File: src/rtl/seq_pkg.sv
// Shared constants for the multi-cycle sequencer: state codes, control-word
// width and the bit position of every control-word field.
package seq_pkg;

   localparam int CW_W = 38;

   typedef logic [2:0] state_t;

   localparam state_t ST_RST    = 3'd0;
   localparam state_t ST_FETCH  = 3'd1;
   localparam state_t ST_DECODE = 3'd2;
   localparam state_t ST_EXEC   = 3'd3;
   localparam state_t ST_MEM    = 3'd4;
   localparam state_t ST_WB     = 3'd5;
   localparam state_t ST_HALT   = 3'd6;
   localparam state_t ST_FAULT  = 3'd7;

   localparam int PCSEL_BIT  = 0;
   localparam int SELB_BIT   = 1;
   localparam int SL_BIT     = 2;
   localparam int PS_LSB     = 3;
   localparam int PS_MSB     = 4;
   localparam int EN_PC_BIT  = 5;
   localparam int EN_B_BIT   = 6;
   localparam int EN_ALU_BIT = 7;
   localparam int EN_EM_BIT  = 8;
   localparam int WM_BIT     = 9;
   localparam int WR_BIT     = 10;
   localparam int FS_LSB     = 11;
   localparam int FS_MSB     = 15;
   localparam int IMM_LSB    = 16;
   localparam int IMM_MSB    = 27;
   localparam int SA_LSB     = 28;
   localparam int SA_MSB     = 32;
   localparam int DA_LSB     = 33;
   localparam int DA_MSB     = 37;

   localparam logic [1:0] PS_HOLD = 2'b00;

endpackage

File: src/rtl/seq_wait_timer.sv
// Wait-cycle counter shared by the instruction fetch and data memory phases;
// flags the last cycle a memory is allowed to stall before the sequencer faults.
module seq_wait_timer #(
   parameter int MEM_TIMEOUT = 15
) (
   input  logic clock,
   input  logic reset,
   input  logic clear,
   input  logic enable,
   output logic expired
);

   logic [7:0] wait_cnt;

   always_ff @(posedge clock or posedge reset) begin
      if (reset) begin
         wait_cnt <= '0;
      end else if (clear) begin
         wait_cnt <= '0;
      end else if (enable) begin
         wait_cnt <= wait_cnt + 8'd1;
      end
   end

   assign expired = (wait_cnt == 8'(MEM_TIMEOUT - 1));

endmodule

File: src/rtl/cpu_sequencer.sv
// Multi-cycle fetch/decode/exec/mem/wb sequencer: holds ir, registers the
// decoded control word and releases each strobe only in its own phase.
module cpu_sequencer
   import seq_pkg::*;
#(
   parameter int CW_W        = seq_pkg::CW_W,
   parameter int MEM_TIMEOUT = 15
) (
   input  logic            clock,
   input  logic            reset,
   input  logic            imem_ready,
   input  logic [31:0]     imem_rdata,
   output logic            imem_req,
   output logic [31:0]     ir,
   input  logic [CW_W-1:0] cw_in,
   output logic [CW_W-1:0] cw_out,
   input  logic            dmem_ready,
   output logic            dmem_req,
   output logic            dmem_we,
   input  logic            halt_req,
   output logic            halted,
   output logic            fault,
   output logic [31:0]     retired
);

   state_t          state;
   state_t          state_n;
   logic [31:0]     ir_q;
   logic [CW_W-1:0] cw_reg;
   logic [31:0]     retired_q;
   logic            ir_load;
   logic            cw_load;
   logic            retire;
   logic            wait_en;
   logic            wait_clr;
   logic            wait_expired;

   seq_wait_timer #(
      .MEM_TIMEOUT(MEM_TIMEOUT)
   ) u_wait_timer (
      .clock  (clock),
      .reset  (reset),
      .clear  (wait_clr),
      .enable (wait_en),
      .expired(wait_expired)
   );

   // A ready arriving on the final allowed wait cycle takes priority over the timeout.
   always_comb begin
      state_n  = state;
      ir_load  = 1'b0;
      cw_load  = 1'b0;
      retire   = 1'b0;
      wait_en  = 1'b0;
      wait_clr = 1'b1;
      case (state)
         ST_RST:    state_n = ST_FETCH;
         ST_FETCH: begin
            if (imem_ready) begin
               ir_load = 1'b1;
               state_n = ST_DECODE;
            end else if (wait_expired) begin
               state_n = ST_FAULT;
            end else begin
               wait_en  = 1'b1;
               wait_clr = 1'b0;
            end
         end
         ST_DECODE: begin
            cw_load = 1'b1;
            state_n = ST_EXEC;
         end
         ST_EXEC:   state_n = cw_reg[EN_EM_BIT] ? ST_MEM : ST_WB;
         ST_MEM: begin
            if (dmem_ready) begin
               state_n = ST_WB;
            end else if (wait_expired) begin
               state_n = ST_FAULT;
            end else begin
               wait_en  = 1'b1;
               wait_clr = 1'b0;
            end
         end
         ST_WB: begin
            retire  = 1'b1;
            state_n = halt_req ? ST_HALT : ST_FETCH;
         end
         ST_HALT:   state_n = halt_req ? ST_HALT : ST_FETCH;
         ST_FAULT:  state_n = ST_FAULT;
         default:   state_n = ST_RST;
      endcase
   end

   always_ff @(posedge clock or posedge reset) begin
      if (reset) begin
         state     <= ST_RST;
         ir_q      <= '0;
         cw_reg    <= '0;
         retired_q <= '0;
      end else begin
         state <= state_n;
         if (ir_load) ir_q <= imem_rdata;
         if (cw_load) cw_reg <= cw_in;
         if (retire) retired_q <= retired_q + 32'd1;
      end
   end

   // Strobes depend only on state and cw_reg, so reset silences them at once.
   always_comb begin
      cw_out = '0;
      if (state == ST_EXEC || state == ST_MEM || state == ST_WB) begin
         cw_out[DA_MSB:DA_LSB]   = cw_reg[DA_MSB:DA_LSB];
         cw_out[SA_MSB:SA_LSB]   = cw_reg[SA_MSB:SA_LSB];
         cw_out[IMM_MSB:IMM_LSB] = cw_reg[IMM_MSB:IMM_LSB];
         cw_out[FS_MSB:FS_LSB]   = cw_reg[FS_MSB:FS_LSB];
         cw_out[EN_ALU_BIT]      = cw_reg[EN_ALU_BIT];
         cw_out[EN_B_BIT]        = cw_reg[EN_B_BIT];
         cw_out[SL_BIT]          = cw_reg[SL_BIT];
         cw_out[SELB_BIT]        = cw_reg[SELB_BIT];
         cw_out[PCSEL_BIT]       = cw_reg[PCSEL_BIT];
      end
      if (state == ST_MEM) begin
         cw_out[EN_EM_BIT] = cw_reg[EN_EM_BIT];
         cw_out[WM_BIT]    = cw_reg[WM_BIT];
      end
      if (state == ST_WB) begin
         cw_out[WR_BIT]        = cw_reg[WR_BIT];
         cw_out[EN_PC_BIT]     = cw_reg[EN_PC_BIT];
         cw_out[PS_MSB:PS_LSB] = cw_reg[PS_MSB:PS_LSB];
      end else begin
         cw_out[PS_MSB:PS_LSB] = PS_HOLD;
      end
   end

   assign imem_req = (state == ST_FETCH);
   assign dmem_req = (state == ST_MEM);
   assign dmem_we  = (state == ST_MEM) && cw_reg[WM_BIT];
   assign halted   = (state == ST_HALT);
   assign fault    = (state == ST_FAULT);
   assign ir       = ir_q;
   assign retired  = retired_q;

endmodule

File: config.mk
export PLATFORM = ihp-sg13g2
export DESIGN_NAME = cpu_sequencer
export DESIGN_NICKNAME = d
export VERILOG_FILES = /design/src/rtl/seq_pkg.sv /design/src/rtl/seq_wait_timer.sv /design/src/rtl/cpu_sequencer.sv
export SDC_FILE = /design/constraint.sdc
export NUM_CORES = 1
export LEC_CHECK = 0
export BUFFER_PORTS_ARGS = -buffer_cell sg13g2_buf_2
export CAP_MARGIN = 20
export CORE_MARGIN = 20
export CORE_UTILIZATION = 45
export CTS_CLUSTER_SIZE = 4
export DETAILED_ROUTE_END_ITERATION = 10
export PLACE_DENSITY_LB_ADDON = 0.05
export SETUP_SLACK_MARGIN = 0.4
export SYNTH_ARGS = -nofsm -noshare
export SYNTH_HDL_FRONTEND = slang
export SYNTH_SLANG_ARGS = --single-unit
File: constraint.sdc
create_clock -name clock -period 2.7 [get_ports clock]
set_input_delay 0.135 -clock clock [delete_from_list [all_inputs] [get_ports clock]]
set_output_delay 0.135 -clock clock [all_outputs]
set_load 0.005 [all_outputs]
# ---- Word level (Yosys, flattened, before mapping)
# Cells that the tools add are included.
dict set report word_totals {
  elab_cells 48
  input_bits 75
  latch_bits 0
  rom_bits 0
  mem_count 0
  mem_bits_rw 0
  output_inout_bits 107
  ff_bits 113
}
dict set report op_classes {
  shifts 0
  reduce_logical 6
  n_div 0
  mul 0
  n_eq_ne 8
  bitwise_logic 0
  muxes 27
  addsub 2
  magnitude_cmp 0
}
# operator count
set ops {}
lappend ops {{$add 32x1->32 const B} 1}
lappend ops {{$mux 27} 1}
lappend ops {{$pmux 3 s7} 1}
lappend ops {{$mux 8} 2}
lappend ops {{$mux 3} 5}
lappend ops {{$mux 1} 13}
lappend ops {{$eq 3x3->1 const B} 4}
lappend ops {{$add 8x1->8 const B} 1}
lappend ops {{$eq 8x4->1 const B} 1}
lappend ops {{$eq 3x2->1 const B} 2}
lappend ops {{$mux 2} 3}
lappend ops {{$pmux 1 s2} 2}
lappend ops {{$eq 3x1->1 const B} 1}
lappend ops {{$logic_not 3->1} 1}
lappend ops {{$logic_or 1x1->1} 2}
lappend ops {{$reduce_bool 2->1} 1}
lappend ops {{$reduce_or 2->1} 1}
lappend ops {{$logic_and 1x1->1} 1}

# ---- Depth between registers and ports, before layout
# Gate-level depths: netlist of run 1.
dict set report logic_depth {
  ltp_word 6
  mapped_depth 6
  ltp_nobuf 5
}

# ---- Cells and area by module
# Synthesis of run 1 repeated with hierarchy kept, for this count alone.
dict set report hier_totals {
  hier_cells 405
  hier_area_um2 9088.2
}
# mod n_inst area_each_um2 cells_each seq_area_each_um2
set by_module_without_submodules {}
lappend by_module_without_submodules {cpu_sequencer 1 8338.9 363 5143.8}
lappend by_module_without_submodules {seq_wait_timer 1 749.3 42 391.9}

# ---- Least setup slack after synthesis of run 1
# No wires, ideal clock.
dict set report synth_timing {
  path_type {register to register}
  startpoint {register retired_q[7], in the netlist retired[7]}
  endpoint {register retired_q[27], in the netlist retired[27]}
  period_less_slack_ns 1.230
  slack_ns 1.470
  n_path_buf 1
  path_stages_with_launch 7
  setup_time_ns 0.123
  required_ns 2.577
  arrival_time_ns 1.108
  path_cell_list {dfrbpq_1 -> nand4_1 -> nor4_2 -> and4_1 -> buf_8 -> nand4_1 -> xnor2_1}
}
dict set report synth_between {
  elab_chain_len 1
}
# item line
set synth_lines {}
lappend synth_lines {{from (decl)} cpu_sequencer.sv:30} ;# logic [31:0] retired_q;
lappend synth_lines {{from (signal assigned)} cpu_sequencer.sv:104} ;# if (retire) retired_q <= retired_q + 32'd1;
lappend synth_lines {{$add 32x1->32} cpu_sequencer.sv:104}
# No other way between the ends.
# A chain may end at the register's enable or synchronous reset.

# ---- Worst setup path in the final report of run 1
dict set report layout_timing {
  startpoint {register state[2]}
  endpoint {output cw_out[15]}
}
dict set report layout_between {
  elab_chain_len 4
  elab_cells_between_ends 6
  cone_classes {3 x eq/ne; 1 x mux; 2 x reduce/logical}
}
# item line
set layout_lines {}
lappend layout_lines {{from (decl)} cpu_sequencer.sv:26} ;# state_t state;
lappend layout_lines {{from (signal assigned)} cpu_sequencer.sv:101} ;# state <= state_n;
lappend layout_lines {{$eq 3x2->1 or $eq 3x3->1 (tied branches)} cpu_sequencer.sv:111} ;# if (state == ST_EXEC || state == ST_MEM || state == ST_WB) begin
lappend layout_lines {{$logic_or 1x1->1} cpu_sequencer.sv:111}
lappend layout_lines {{$logic_or 1x1->1 *} cpu_sequencer.sv:111}
lappend layout_lines {{$mux 27 *} cpu_sequencer.sv:111}
lappend layout_lines {{to (decl)} cpu_sequencer.sv:16} ;# output logic [CW_W-1:0] cw_out,
# Every way passes the cells marked *; elsewhere a longest branch is shown, timed or not.

==> flow_summary_export.csv, run 1 <==
group,metric,value,unit
timing,relSlewSlack,75.86,%
routing,drt-metal2-wl,11150,µm
timing,drv_slew,0,
final_layout,final_common_cell,"buf_2",
power_and_ir_drop,swShare,20.39,%
worst_setup_path,cp_max_fo,8,
power_and_ir_drop,clkPwrFrac,33.9,%
place,portBuffers,181,
die,die-height,180.2,µm
logic_synthesis,synth_nets,456,
timing,setup_viol,0,
final_layout,largest_reg_flops,38,
global_routing,grt_max_degree,17,
status,violations,"fanout limit",
place,dp_hpwl,14310,µm
cts,clockBufferDepth,3,
routing,drt_first_iter_violations,146,
worst_setup_path,path_class,"reg2out",
global_routing,grt_pass1_wl,30290,µm
final_layout,final_cell_mix,"181 x buf_2, 113 x dfrbpq_1, 71 x dlygate4sd3_1",
die,rows,36,
timing,fin_crit,1.724,ns
power_and_ir_drop,combPwrFrac,20.1,%
final_layout,fin_nets,775,
power_and_ir_drop,switchingPower,1.463,mW
die,start_util,46.55,%
timing,finalSetupTns,0,ns
power_and_ir_drop,power_density,538.4,nW/µm²
cts,cts_buffers,49,
timing,drv_fanout,1,
logic_synthesis,synthFlopType,"dfrbpq_1",
routing,drtAntennaViolNets,0,
logic_synthesis,syn_area_per_cell,23.23,µm²
power_and_ir_drop,p_leak,494.6,nW
routing,finalWirelength,19930,µm
worst_setup_path,endpoint_kind,"primary output",
logic_synthesis,synth.ff_latch_count,113,
final_layout,drive_above_1_share,32.82,%
timing,tightest_slew,0.6052,ns
routing,vias,3825,
cts,clk_pin_slew,0.02,ns
cts,htree_num_levels,5,
die,die_area,32480,µm²
global_routing,first_global_vias,4260,
logic_synthesis,synth_area,8849,µm²
worst_setup_path,ff2ff_setup_slack,1.12,ns
cts,cts_setup_buffers,0,
cts,cts_sinks,113,
timing,grt_setup_unrepaired,"no",
status,status,"finished, violations left",
routing,route.metal4.wl,235,µm
routing,drtPass1Iterations,4,
timing,finClkSkew,0.002722,ns
final_layout,final_cells,713,
cts,tritoncts,"built",
power_and_ir_drop,max-vdd-ir-drop,0.007128,V
logic_synthesis,synth_cells,381,
cts,clock-root-buffer,"buf_8",
routing,viasPerCell,5.365,
die,n_tap_cell,0,
die,io_pins,182,
final_layout,diodes,0,
die,fp.dieW,180.2,µm
logic_synthesis,yosys_warnings,1,
power_and_ir_drop,p_int,5.712,mW
worst_setup_path,worst_ep_arrival_time,1.59,ns
worst_setup_path,worstPathRequired,2.57,ns
power_and_ir_drop,p_seq_share,46.0,%
place,gp_congestion,0.5954,
logic_synthesis,seq_area_frac_synth,62.56,%
timing,fin_crit_sh,63.84,%
global_routing,grt_usage,8.240,%
place,dpl.cell_count,578,
global_routing,grt_antenna_before_repair,0,
final_layout,final_area,13330,µm²
run,drv_cap,0,
routing,drc,0,
timing,fmax,580.2,MHz
die,coreArea,19010,µm²
final_layout,syn_to_final_growth,50.63,%
global_routing,grt_overflow,0,
logic_synthesis,ys_types,27,
cts,clock_latency,0.36,ns
worst_hold_path,holdCritPathClass,"in2reg",
timing,hold_violations,0,
place,postPlaceCellArea,10580,µm²
routing,routedWlPerCell,27.95,µm
routing,route.metal3.wl,8546,µm
worst_setup_path,start_kind,"flip-flop",
-- critical path, cell delays in order, from the launching register on --
cell,delay [ns]
dfrbpq_1,0.26
inv_1,0.13
nor2_1,0.12
a21o_1,0.17
buf_1,0.16
buf_1,0.17
and2_1,0.13
buf_2,0.08
-- cell usage after synthesis (all sizes together), types with 3 or more instances --
master | instances | share of area [%]
dfrbpq | 113 | 63
mux2 | 70 | 14
and2 | 45 | 4.6
xnor2 | 27 | 4.4
nor2 | 18 | 1.5
buf | 17 | 1.7
nand2 | 17 | 1.4
xor2 | 13 | 2.1
nand3 | 11 | 1.1
and3 | 9 | 1.3
nand4 | 8 | 0.98
nor3 | 7 | 0.80
inv | 6 | 0.37
nor2b | 3 | 0.31
o21ai | 3 | 0.31
-- area by class of cell --
cell class                 count  area, µm²
sequential                   113       5536
multi-input combinational    245       3133
clock inverter                15      81.65
inverter                       6      32.66
timing repair buffer         285       3041
clock buffer                  49       1504
fill                         790       5679
-- power by group through the flow --
| stage | combinational, mW | clock, mW | sequential (mW) |
|---|---|---|---|
| finish | 1.44 | 2.44 | 3.30 |
| global route | 1.58 | 2.56 | 3.35 |
| CTS | 1.45 | 2.46 | 3.31 |
| detailed placement | 1.39 | 0 | 3.31 |
| global placement | 1.36 | 0 | 3.31 |
| floorplan | 0.778 | 0 | 3.26 |
-- stage by stage --
step,hold slack [ns],power (mW),setup WS (ns),utilization [%]
2_1_floorplan,0.2166,4.041,0.4185,-
3_3_place_gp,0.2700,4.671,1.186,55.68
3_5_place_dp,0.2701,4.697,1.089,55.68
4_1_cts,0.03830,7.217,0.9580,70.12
5_1_grt,0.05312,7.481,0.8164,70.12
6_report,0.05399,7.176,0.9764,70.12
-- worst paths after layout --
check,from,to,cells past startpoint
min in group asynchronous,reset,ir[31]$_DFFE_PP0P_,2
max in group asynchronous,reset,cw_reg[2]$_DFFE_PP0P_,5
min,imem_ready,state[2]$_DFF_PP0_,4
max reg2reg,state[1]$_DFF_PP0_,cw_reg[13]$_DFFE_PP0P_,5
max,state[2]$_DFF_PP0_,cw_out[15],7
min reg2reg,retired[31]$_DFFE_PP0P_,retired[31]$_DFFE_PP0P_,1
-- what timing repair did --
item / CTS / global route
gates resized for setup: 0 / 0
hold endpoints to repair: 71 / 0
hold buffers: 71 / 0
-- logic make-up (layout without fill, tap and decap cells) --
kind of cell | Yosys count | count (layout) | synth area share, %
simple gates | 125 | 125 | 13.23
buf+inv | 23 | 355 | 2.030
xor+xnor | 40 | 40 | 6.561
flops | 113 | 113 | 62.56
mux | 70 | 70 | 14.35
compound gates | 10 | 10 | 1.270
-- layer usage --
metal	share of wire (%)	global-route usage [%]
Metal2	56	21.43
Metal3	43	12.56
Metal4	1.2	0
Metal5	0	0
Power figures use the tool's default switching activity.
==> run 2: changes to the inputs <==
Clock period 2.7 ns to 1.6 ns, I/O delays scaled along.
==> flow_summary_export.csv, run 2 (synthesized netlist as in run 1, its figures left out) <==
group,metric,value,unit
status,status,"finished, violations left",
status,violations,"fanout limit",
timing,setup_ws,0.3528,ns
cts,clockBufferDepth,3,
routing,finalWirelength,20810,µm
power_and_ir_drop,power_density,893.2,nW/µm²
timing,tightest_slew,0.2370,ns
place,dp_hpwl,14310,µm
place,postPlaceCellArea,10660,µm²
cts,cts_sinks,113,
worst_setup_path,worstPathRequired,1.52,ns
cts,htree_num_levels,5,
final_layout,utilization,73.63,%
die,die_area,32480,µm²
worst_setup_path,endpoint_kind,"primary output",
timing,hold_violations,0,
routing,viasPerCell,5.333,
worst_setup_path,cp_max_fo,8,
run,drv_cap,0,
timing,drv_slew,0,
final_layout,largest_reg_flops,38,
worst_hold_path,holdCritPathClass,"in2reg",
final_layout,diodes,0,
global_routing,grt_pass1_wl,31540,µm
timing,setup_viol,0,
global_routing,grt_overflow,0,
routing,drc,0,
die,fp.dieW,180.2,µm
die,n_tap_cell,0,
final_layout,fin_nets,828,
cts,clock-root-buffer,"buf_8",
place,gp_congestion,0.5864,
die,coreArea,19010,µm²
power_and_ir_drop,p_leak,465.3,nW
die,start_util,46.55,%
cts,tritoncts,"built",
timing,fin_crit_sh,77.95,%
timing,finClkSkew,0.004764,ns
global_routing,grt_antenna_before_repair,0,
timing,relSlewSlack,90.55,%
global_routing,grt_usage,8.604,%
place,pre_cts_ws,0.2258,ns
final_layout,final_area,14000,µm²
routing,vias,4085,
timing,grt_setup_unrepaired,"yes",
timing,fin_crit,1.247,ns
cts,cts_buffers,49,
cts,clk_pin_slew,0.02,ns
worst_setup_path,path_class,"reg2out",
final_layout,final_cell_mix,"189 x buf_2, 102 x dfrbpq_1, 73 x dlygate4sd3_1",
die,die-height,180.2,µm
global_routing,first_global_vias,4384,
routing,drtAntennaViolNets,0,
timing,fmax,801.8,MHz
routing,drtPass1Iterations,4,
timing,drv_fanout,1,
die,rows,36,
final_layout,drive_above_1_share,37.21,%
power_and_ir_drop,max-vdd-ir-drop,0.01250,V
routing,drt_first_iter_violations,141,
global_routing,grt_max_degree,17,
place,portBuffers,181,
die,io_pins,182,
final_layout,syn_to_final_growth,58.17,%
worst_setup_path,worst_ep_arrival_time,1.17,ns
final_layout,final_common_cell,"buf_2",
worst_setup_path,start_kind,"flip-flop",
timing,finalSetupTns,0,ns
routing,routedWlPerCell,27.17,µm
cts,clock_latency,0.36,ns
-- run 2: changes by cell type in the layout (fill, tap and decap cells not counted), sizes merged --
cell | previous run | this run
buf | 263 | 314
dlygate4sd3 | 71 | 73
-- run 2: layer usage --
| layer | track usage (%) | up-vias | wire [µm] |
|---|---|---|---|
| Metal1 | - | 2147 | - |
| Metal2 | 22.59 | 1883 | 11480 |
| Metal3 | 12.93 | 55 | 8805 |
| Metal4 | 0.02743 | 0 | 525 |
| Metal5 | 0 | - | 0 |
-- run 2: path summary, 6_finish.rpt --
| check | start | end | slack, ns | cells past startpoint |
|---|---|---|---|---|
| worst max-delay path | state[1]$_DFF_PP0_ | cw_out[6] | 0.35 | 6 |
| worst min-delay path | dmem_ready | u_wait_timer.wait_cnt[4]$_DFF_PP0_ | 0.06 | 5 |
| worst max register to register | state[0]$_DFF_PP0_ | retired[11]$_DFFE_PP0P_ | 0.35 | 7 |
| worst min register to register | retired[31]$_DFFE_PP0P_ | retired[31]$_DFFE_PP0P_ | 0.28 | 1 |
| max in group asynchronous | reset | cw_reg[37]$_DFFE_PP0P_ | 0.74 | 5 |
| min in group asynchronous | reset | cw_reg[26]$_DFFE_PP0P_ | 0.33 | 3 |
-- run 2: repair_timing --
action	CTS	global route
hold buffers	73	0
hold endpoints to repair	74	0
cloned	0	0
setup endpoints to repair	81	108
pin swaps	18	16
gates resized for setup	34	19
setup buffers	21	25
-- run 2: through the flow --
step / instances / power [mW] / hold WS [ns]
3_3_place_gp: 583 / 7.925 / 0.2686
6_report: 766 / 12.50 / 0.05983
3_5_place_dp: 583 / 7.953 / 0.2696
4_1_cts: 741 / 12.44 / 0.02987
5_1_grt: 766 / 13.04 / 0.05630
2_1_floorplan: 381 / 6.798 / 0.1616
-- run 2: area by class of cell --
cell class	count	area, µm²
Sequential cell	113	5556
Fill cell	758	5011
Timing Repair Buffer	338	3634
Multi-Input combinational cell	245	3177
Clock buffer	49	1504
Clock inverter	15	81.65
Inverter	6	43.55
-- run 2: where the power goes --
group | total, mW | internal, mW | switching [mW]
combinational | 2.81 | 1.74 | 1.07
clock | 4.13 | 2.98 | 1.15
sequential | 5.56 | 5.20 | 0.361
total | 12.5 | 9.92 | 2.58
-- run 2: critical path, stage by stage (launching register included) --
cell,delay [ns]
dfrbpq_2,0.20
buf_8,0.08
nor2_2,0.03
a21o_2,0.21
buf_8,0.12
and2_1,0.08
buf_2,0.08
